--- config.mk ---
export PLATFORM = ihp-sg13g2
export DESIGN_NAME = stream_decoder
export DESIGN_NICKNAME = d
export VERILOG_FILES = /design/src/rtl/stream_decoder.sv
export SDC_FILE = /design/constraint.sdc
export NUM_CORES = 1
export LEC_CHECK = 0
export BUFFER_PORTS_ARGS = -buffer_cell sg13g2_buf_2
export CORE_AREA = 20 20 222 225
export DETAILED_ROUTE_END_ITERATION = 16
export DIE_AREA = 0 0 242 245
export HOLD_SLACK_MARGIN = 0.03
export SETUP_SLACK_MARGIN = 0.05
export SLEW_MARGIN = 15
export SYNTH_ARGS = -nofsm -noshare
export SYNTH_HDL_FRONTEND = slang
export SYNTH_SLANG_ARGS = --single-unit
--- constraint.sdc ---
create_clock -name clk -period 3.5 [get_ports clk]
set_input_delay 0.175 -clock clk [delete_from_list [all_inputs] [get_ports clk]]
set_output_delay 0.175 -clock clk [all_outputs]
set_load 0.03 [all_outputs]
--- src/rtl/stream_decoder.sv ---
`default_nettype none
// ============================================================================
// Module      : stream_decoder
// Description : Memory-to-memory decoder for the chained rotate/XOR word
//               encoding. On an accepted start it reads the 2**LEN_W encoded
//               words of block file_index, decodes each one as
//               d(i) = rotr(e(i), i mod WORD_W) ^ c(i-1) with c(i) = e(i) and
//               c(-1) = KEY, writes the plaintext to the destination port and
//               raises finish.
//               Optional feature macro: STREAM_DECODER_PARITY_EN enables the
//               even-parity check on rd_data[WORD_W] (sticky parity_err).
// Revision    : 1.0 - initial release
// ============================================================================
module stream_decoder #(
    parameter int                WORD_W = 32,
    parameter int                LEN_W  = 4,
    parameter logic [WORD_W-1:0] KEY    = {WORD_W{1'b0}}
) (
    input  logic                  clk,
    input  logic                  rst,
    input  logic                  start,
    input  logic [9:0]            file_index,
    output logic                  finish,
    output logic                  rd_en,
    output logic [10+LEN_W-1:0]   rd_addr,
    input  logic [WORD_W:0]       rd_data,
    output logic                  wr_en,
    output logic [10+LEN_W-1:0]   wr_addr,
    output logic [WORD_W-1:0]     wr_data,
    output logic                  parity_err
);

    localparam int       c_SH_W     = $clog2(WORD_W);
    localparam logic [2:0] c_ST_IDLE = 3'd0;
    localparam logic [2:0] c_ST_RD   = 3'd1;
    localparam logic [2:0] c_ST_WT   = 3'd2;
    localparam logic [2:0] c_ST_WR   = 3'd3;
    localparam logic [2:0] c_ST_DONE = 3'd4;

    logic [2:0]          r_state;
    logic [2:0]          w_next_state;
    logic                w_accept;
    logic [9:0]          r_fidx;
    logic [LEN_W-1:0]    r_idx;
    logic [WORD_W-1:0]   r_chain;
    logic [WORD_W-1:0]   r_wr_data;
    logic [10+LEN_W-1:0] r_wr_addr;
    logic                r_parity_err;
    logic [WORD_W-1:0]   w_enc;
    logic [c_SH_W-1:0]   w_rot_amt;
    logic [WORD_W-1:0]   w_rotr;
    logic                w_last;
    logic                w_parity_bad;

    assign w_enc  = rd_data[WORD_W-1:0];
    assign w_last = &r_idx;

    // Rotation amount is i mod WORD_W: the low log2(WORD_W) bits of the index.
    generate
        if (LEN_W >= c_SH_W) begin : g_rot_trunc
            assign w_rot_amt = r_idx[c_SH_W-1:0];
        end else begin : g_rot_ext
            assign w_rot_amt = {{(c_SH_W-LEN_W){1'b0}}, r_idx};
        end
    endgenerate

    // A shift by the full width yields zero, so amount 0 returns w_enc as is.
    assign w_rotr = (w_enc >> w_rot_amt) | (w_enc << (WORD_W - int'(w_rot_amt)));

`ifdef STREAM_DECODER_PARITY_EN
    assign w_parity_bad = rd_data[WORD_W] ^ (^w_enc);
`else
    // Parity bit is ignored; keeping it on a named sink documents that.
    logic w_unused_parity;
    assign w_unused_parity = rd_data[WORD_W];
    assign w_parity_bad    = 1'b0;
`endif

    // State register.
    always_ff @(posedge clk) begin
        if (!rst) r_state <= c_ST_IDLE;
        else      r_state <= w_next_state;
    end

    // Next-state logic and state-decoded strobes.
    always_comb begin
        w_next_state = r_state;
        w_accept     = 1'b0;
        rd_en        = 1'b0;
        wr_en        = 1'b0;
        finish       = 1'b0;
        case (r_state)
            c_ST_IDLE: begin
                if (start) begin
                    w_next_state = c_ST_RD;
                    w_accept     = 1'b1;
                end
            end
            c_ST_RD: begin
                rd_en        = 1'b1;
                w_next_state = c_ST_WT;
            end
            c_ST_WT: begin
                w_next_state = c_ST_WR;
            end
            c_ST_WR: begin
                wr_en        = 1'b1;
                w_next_state = w_last ? c_ST_DONE : c_ST_RD;
            end
            c_ST_DONE: begin
                finish = 1'b1;
                if (start) begin
                    w_next_state = c_ST_RD;
                    w_accept     = 1'b1;
                end
            end
            default: w_next_state = c_ST_IDLE;
        endcase
    end

    // Datapath: the word is decoded as it is captured at the end of WT so the
    // write port carries registered data/address for the whole WR cycle and
    // holds them afterwards; the chain value advances at the same edge.
    always_ff @(posedge clk) begin
        if (!rst) begin
            r_fidx       <= 10'd0;
            r_idx        <= {LEN_W{1'b0}};
            r_chain      <= {WORD_W{1'b0}};
            r_wr_data    <= {WORD_W{1'b0}};
            r_wr_addr    <= {(10+LEN_W){1'b0}};
            r_parity_err <= 1'b0;
        end else begin
            if (w_accept) begin
                r_fidx       <= file_index;
                r_idx        <= {LEN_W{1'b0}};
                r_chain      <= KEY;
                r_parity_err <= 1'b0;
            end
            if (r_state == c_ST_WT) begin
                r_wr_data <= w_rotr ^ r_chain;
                r_wr_addr <= {r_fidx, r_idx};
                r_chain   <= w_enc;
                if (w_parity_bad) r_parity_err <= 1'b1;
            end
            if (r_state == c_ST_WR) begin
                r_idx <= r_idx + LEN_W'(1);
            end
        end
    end

    assign rd_addr    = {r_fidx, r_idx};
    assign wr_addr    = r_wr_addr;
    assign wr_data    = r_wr_data;
    assign parity_err = r_parity_err;

endmodule
`default_nettype wire

==> results.json, run 1 <==
{
  "result_of_the_run": "complete, but fails checks",
  "violations": "max-fanout violations",
  "pins_over_their_fanout_limit": 1,
  "length_of_routed_metal4_wiring_um": 413,
  "number_of_antenna_violations_at_the_first_check_in_global_routing": 0,
  "globalRoute.totalOverflow": 0,
  "tapcells": 0,
  "critical_path.reg2reg.startpoint": "r_idx[1]",
  "power.ir.vdd_worst_mv": 5.742,
  "detail_route.vias_per_cell": 6.019,
  "worst-endpoint-arrival_ns": 2.09,
  "crit_path_max_fanout": 8,
  "clk_root_buffer_cell": "sg13g2_buf_8",
  "worst_setup_end_kind": "register",
  "nNetsFinal": 845,
  "critical-path-slowest-cell": "sg13g2_mux4_1",
  "post-route-period-util_pct": 54.70,
  "yosysWarnings": 1,
  "setup_repair_after_global_routing_missed_its_margin": "false",
  "placedCellCount": 771,
  "antenna-diode-count": 0,
  "synth_sequential_area_ratio_pct": 44.31,
  "effective_utilization_at_floorplan_pct": 26.01,
  "die_w_um": 242,
  "synth_area_sq_mm": 0.01050,
  "switching_share_pct": 21.40,
  "critical_path.max_stage_delay_ns": 0.29,
  "fillers": 2651,
  "synth.avg_cell_area_sq_um": 18.72,
  "synth.lib_cells_used.distinct": 29,
  "finalSetupViolations": 0,
  "avgRoutedWirePerCell_um": 30.98,
  "power_mw": 3.145,
  "design.portCount": 110,
  "internal_power_mw": 2.470,
  "pwr-share-seq_pct": 52.5,
  "start_kind": "register",
  "drtAntennaViolNets": 0,
  "drt_first_pass_iters": 4,
  "buffer_ports.inserted": 107,
  "drt_first_iter_violations": 267,
  "setup_total_negative_slack_ns": 0,
  "globalRouteTotalUtil_pct": 5.535,
  "finalWorstPathRequiredPeriod_ns": 1.914,
  "finalCoreUtilization_pct": 31.98,
  "critical_path.cell_chain": "buf_1 -> buf_1 -> buf_1 -> mux4_1 -> mux2_1 -> mux2_1 -> xnor2_1 -> a21oi_1",
  "path_common_cell": "sg13g2_buf_1",
  "grt_start_max_net_pins": 17,
  "power_per_cell_area_mw_per_mm2": 243.4,
  "p_leak_nw": 1782,
  "cts-htree-levels": 4,
  "max_slew_violations": 0,
  "detailed_route_via_count": 4803,
  "clock-sinks": 95,
  "synth.ff_latch_count": 95,
  "drt-total-wl_um": 24730,
  "count_of_standard_cell_rows": 53,
  "timing.critical_path.from": "r_idx[1]",
  "min_path_type": "input port to register",
  "worst_hold_startpoint": "file_index[2]",
  "slew_headroom_pct": 85.72,
  "detailedPlacementHpwl_um": 20420,
  "drv_cap": 0,
  "cts_buffers": 17,
  "metal3RoutedLength_um": 11410,
  "required_ns": 3.68,
  "chipHeight_um": 245,
  "ctsLongestPathBuffers": 2,
  "tightest_slew_ns": 0.3580,
  "setup.worst_path.class": "register to register",
  "clkTransAtPathRegs_ns": 0.03,
  "fraction_of_final_layout_cells_with_drive_strength_greater_than_1_pct": 16.29,
  "gpl.final_weighted_congestion": 0.5415,
  "final-instance-count-excl-fill": 798,
  "timing_hold_violations_final": 0,
  "flow.area_growth_from_synthesis_pct": 22.97,
  "max_freq_mhz": 522.3,
  "remaining_drc_errors": 0,
  "cts_tree": "done",
  "power.net_switching_uw": 672.8,
  "proportion_of_power_drawn_by_combinational_gates_pct": 15.2,
  "grt_first_pass_wirelength_um": 36690,
  "floorplan.die_area_sq_mm": 0.05929,
  "r2r_slack_ns": 1.59,
  "clock_power_share_pct": 32.3,
  "first_global_vias": 5066,
  "insertion_delay_ns": 0.31,
  "cells_after_synth": 561,
  "fin_worst_skew_ns": 0.01289,
  "wirelength_metal2_um": 12900,
  "post_cts.repair.setup_buffers": 0,
  "floorplan_core_area_sq_mm": 0.04039
}
cell usage after synthesis:
library cell | n | area (sq um)
sg13g2_dfrbpq_1 | 95 | 4654
sg13g2_a21oi_1 | 61 | 553.4
sg13g2_o21ai_1 | 60 | 544.3
sg13g2_nand2_1 | 51 | 370.1
sg13g2_mux2_1 | 47 | 852.8
sg13g2_nor2_1 | 41 | 297.6
sg13g2_mux4_1 | 35 | 1334
sg13g2_a22oi_1 | 32 | 347.2
sg13g2_buf_2 | 22 | 199.6
sg13g2_xnor2_1 | 22 | 319.3
sg13g2_buf_1 | 19 | 137.9
sg13g2_a221oi_1 | 14 | 203.2
sg13g2_inv_1 | 12 | 65.32
sg13g2_nand4_1 | 9 | 97.98
sg13g2_buf_8 | 8 | 188.7
sg13g2_nand2b_1 | 6 | 54.43
sg13g2_buf_4 | 5 | 72.58
sg13g2_nand3_1 | 4 | 36.29
sg13g2_and2_1 | 3 | 27.22
sg13g2_nor2_2 | 3 | 32.66
sg13g2_inv_2 | 2 | 14.52
sg13g2_nor2b_1 | 2 | 18.14
sg13g2_nor3_1 | 2 | 18.14
sg13g2_nand3b_1 | 1 | 12.70
sg13g2_nor2b_2 | 1 | 12.70
sg13g2_or2_1 | 1 | 9.072
sg13g2_or4_1 | 1 | 14.52
sg13g2_tiehi | 1 | 7.258
sg13g2_tielo | 1 | 7.258
cell usage in the layout (no fill, tap or decap):
cell type,count
sg13g2_nor2_1,41
sg13g2_inv_2,2
sg13g2_buf_8,1
sg13g2_or2_1,1
sg13g2_nand2_1,51
sg13g2_dlygate4sd3_1,9
sg13g2_nand3b_1,1
sg13g2_dfrbpq_1,95
sg13g2_mux2_1,47
sg13g2_xnor2_1,22
sg13g2_buf_1,63
sg13g2_nor2b_1,2
sg13g2_o21ai_1,60
sg13g2_nor3_1,2
sg13g2_a22oi_1,32
sg13g2_mux4_1,35
sg13g2_inv_1,13
sg13g2_a21oi_1,61
sg13g2_nand3_1,4
sg13g2_buf_16,16
sg13g2_buf_2,107
sg13g2_and2_1,3
sg13g2_nor2b_2,1
sg13g2_nand2b_1,6
sg13g2_tiehi,95
sg13g2_nor2_2,3
sg13g2_or4_1,1
sg13g2_a221oi_1,14
sg13g2_tielo,1
sg13g2_nand4_1,9
critical path, delay by kind of cell (launching register included):
| kind | cells | cell delay, ns |
|---|---|---|
| buf+inv | 3 | 0.71 |
| mux | 3 | 0.63 |
| flops | 1 | 0.27 |
| xor+xnor | 1 | 0.11 |
| compound gates | 1 | 0.08 |
cell type report:
type	count	area, sq um	area share (%)
clock buffers	17	749.3	5.801
repair buffers	179	1575	12.19
multi-input cells	396	5157	39.92
tie cells	96	696.7	5.394
flip-flops and latches	95	4654	36.03
inverters	14	79.83	0.6181
clock inverters	1	5.443	0.04214
through the flow:
step	hold slack [ns]	instance area, sq um	worst slack, ns
finish	0.06341	12920	1.586
global route	0.04649	12920	1.471
CTS	0.03603	12920	1.572
detailed placement	0.2778	12020	1.588
global placement	0.2775	12020	1.596
floorplan	0.2808	11190	2.216
worst paths after layout:
kind,endpoint,cells past startpoint
setup / recovery,wr_data[25],8
hold / removal,r_fidx[2],3
setup reg to reg,wr_data[25],8
hold reg to reg,wr_data[23],2
metal layers:
| metal | vias to the layer above | share of wire (%) | GRT usage (%) |
|---|---|---|---|
| Metal2 | 2190 | 52 | 13.24 |
| Metal1 | 2538 | - | - |
| Metal3 | 73 | 46 | 9.241 |
| Metal4 | 2 | 1.7 | 0.03615 |
| Metal5 | - | 0.016 | 0 |
flip-flops by register name, indices dropped and copies added (netlist names):
register / flops
wr_addr: 14
r_fidx: 10
wr_data: 32
r_idx: 4
r_state: 3
r_chain: 32
timing repair:
item                      4_1_cts  5_1_grt
hold endpoints to repair        9        0
hold buffers                    9        0
gates resized for setup         0        0
cell families after synthesis:
family / after synthesis / synth area share (%)
simple gates: 125 / 9.536
xor+xnor: 22 / 3.041
compound gates: 167 / 15.69
mux: 82 / 20.82
flops: 95 / 44.31
buf+inv: 68 / 6.461
other cells: 2 / 0.1382
power groups by stage:
stage | Combinational, mW | Sequential [mW] | Clock, mW
after detailed placement | 0.476 | 1.67 | 0
after global routing | 0.532 | 1.66 | 1.08
after CTS | 0.484 | 1.65 | 1.03
final | 0.478 | 1.65 | 1.01
after global placement | 0.473 | 1.67 | 0
after floorplan | 0.247 | 1.72 | 0
No activity file was read; power rests on OpenSTA's default activity.
==> inputs of run 2 (changes only) <==
- clock period: 3.5 -> 2 ns (I/O delays scaled with it)
==> run 2 against run 1 <==
  * The run still ends with max-fanout violations unresolved
  * Clock skew grew 0.0035 ns
  * Count of clock-buffer cells in the layout is the same
  * Worst hold slack lost 0.018 ns
  * First-iteration DRC count grew 0.75%
  * Combinational power grew 80%
  * Wire length grew 3.0%
  * Critical path depth shrank 1
  * Critical path type unchanged
  * Critical endpoint is now r_chain[19]
==> results.json, run 2 (synthesis results as in run 1) <==
{
  "globalRoute.totalOverflow": 0,
  "grt_first_pass_wirelength_um": 38160,
  "fin_worst_skew_ns": 0.01640,
  "drt_first_pass_iters": 4,
  "ctsLongestPathBuffers": 2,
  "drv_cap": 0,
  "power.ir.vdd_worst_mv": 5.871,
  "timing_hold_violations_final": 0,
  "tapcells": 0,
  "clkTransAtPathRegs_ns": 0.03,
  "setup_repair_after_global_routing_missed_its_margin": "false",
  "max_slew_violations": 0,
  "drtAntennaViolNets": 0,
  "first_global_vias": 5223,
  "worst_r2r_path_depth": 7,
  "antenna-diode-count": 0,
  "detailedPlacementHpwl_um": 20980,
  "flow.area_growth_from_synthesis_pct": 26.01,
  "tightest_slew_ns": 0.3068,
  "post-route-period-util_pct": 80.11,
  "timing.critical_path.from": "r_state[2]",
  "chipHeight_um": 245,
  "grt_start_max_net_pins": 17,
  "placement.cell_area_sq_mm": 0.01207,
  "power_per_cell_area_mw_per_mm2": 416.8,
  "layout.cells.most_common": "sg13g2_buf_2",
  "slew_headroom_pct": 87.77,
  "floorplan.die_area_sq_mm": 0.05929,
  "cts_tree": "done",
  "finalSetupViolations": 0,
  "worst-endpoint-arrival_ns": 1.77,
  "detailed_route_via_count": 4908,
  "avgRoutedWirePerCell_um": 31.15,
  "gpl.final_weighted_congestion": 0.5359,
  "min_path_type": "input port to register",
  "nNetsFinal": 865,
  "required_ns": 2.17,
  "cts_buffers": 17,
  "hold_depth": 3,
  "setup.worst_path.class": "register to register",
  "cts-hold-fix-buffers": 23,
  "worst_setup_end_kind": "register",
  "max_freq_mhz": 624.1,
  "finalWorstPathRequiredPeriod_ns": 1.602,
  "detail_route.vias_per_cell": 6.000,
  "drt-total-wl_um": 25480,
  "worst_hold_startpoint": "rst",
  "r2r_slack_ns": 0.40,
  "crit_path_max_fanout": 8,
  "fraction_of_final_layout_cells_with_drive_strength_greater_than_1_pct": 16.87,
  "number_of_antenna_violations_at_the_first_check_in_global_routing": 0,
  "clock-sinks": 95,
  "design.portCount": 110,
  "cts-htree-levels": 4,
  "start_kind": "register",
  "post_cts.repair.setup_buffers": 0,
  "clk_root_buffer_cell": "sg13g2_buf_8",
  "buffer_ports.inserted": 107,
  "critical_path.reg2reg.startpoint": "r_state[2]",
  "globalRouteTotalUtil_pct": 5.697,
  "insertion_delay_ns": 0.31,
  "result_of_the_run": "complete, but fails checks",
  "remaining_drc_errors": 0,
  "postCtsResizedCells": 0,
  "finalInstanceArea_sq_mm": 0.01324,
  "setup_total_negative_slack_ns": 0,
  "effective_utilization_at_floorplan_pct": 26.01,
  "violations": "max-fanout violations",
  "count_of_standard_cell_rows": 53,
  "die_w_um": 242,
  "floorplan_core_area_sq_mm": 0.04039,
  "p_leak_nw": 1768,
  "pins_over_their_fanout_limit": 1,
  "layout.cells.most_common_list": "sg13g2_buf_2 (114), sg13g2_dfrbpq_1 (95), sg13g2_tiehi (95)",
  "drt_first_iter_violations": 269
}
## run 2: cell types whose count changed in the layout (fill, tap and decap cells not counted)
cell,previous run,this run
sg13g2_buf_1,63,59
sg13g2_buf_2,107,114
sg13g2_buf_8,1,2
sg13g2_dlygate4sd3_1,9,25
## run 2: metrics by stage
stage	hold slack [ns]	total power, mW	cells	utilization, %	setup WS [ns]
4_1_cts	0.03250	5.575	816	32.69	0.3646
6_report	0.04537	5.516	818	32.77	0.3977
3_3_place_gp	0.2712	3.745	775	29.89	0.3787
2_1_floorplan	0.2058	3.449	655	-	0.7156
5_1_grt	0.03417	5.737	818	32.77	0.2535
3_5_place_dp	0.2733	3.757	775	29.89	0.3885
## run 2: layer usage
metal	track usage, %	routed length, um	up-vias
Metal1	-	-	2587
Metal2	13.93	12900	2219
Metal3	9.304	11570	102
Metal4	0	998	0
Metal5	0	0	-
## run 2: report_power, final
part,internal [mW],switching [mW]
combinational,0.321,0.539
clock,1.20,0.563
sequential,2.82,0.0724
total,4.34,1.17
## run 2: path summary, 6_finish.rpt
| check | to |
|---|---|
| setup reg to reg | r_chain[19] |
| setup / recovery | r_chain[19] |
| hold / removal | wr_data[28] |
| hold reg to reg | wr_data[8] |
## run 2: layout make-up
class	instances	area (sq um)
clock buffers	17	749.3
clock inverters	1	5.443
fillers	2632	27150
inverters	14	79.83
multi-input cells	396	5157
flip-flops and latches	95	4654
tie cells	96	696.7
repair buffers	199	1894
## run 2: worst max-delay path, stage by stage (launching register included)
cell and delay (ns):
sg13g2_dfrbpq_1 0.21, sg13g2_nand2b_1 0.24, sg13g2_nor2_1 0.32, sg13g2_buf_2 0.21, sg13g2_buf_1 0.15, sg13g2_buf_1 0.18, sg13g2_a22oi_1 0.10, sg13g2_nor2_1 0.07
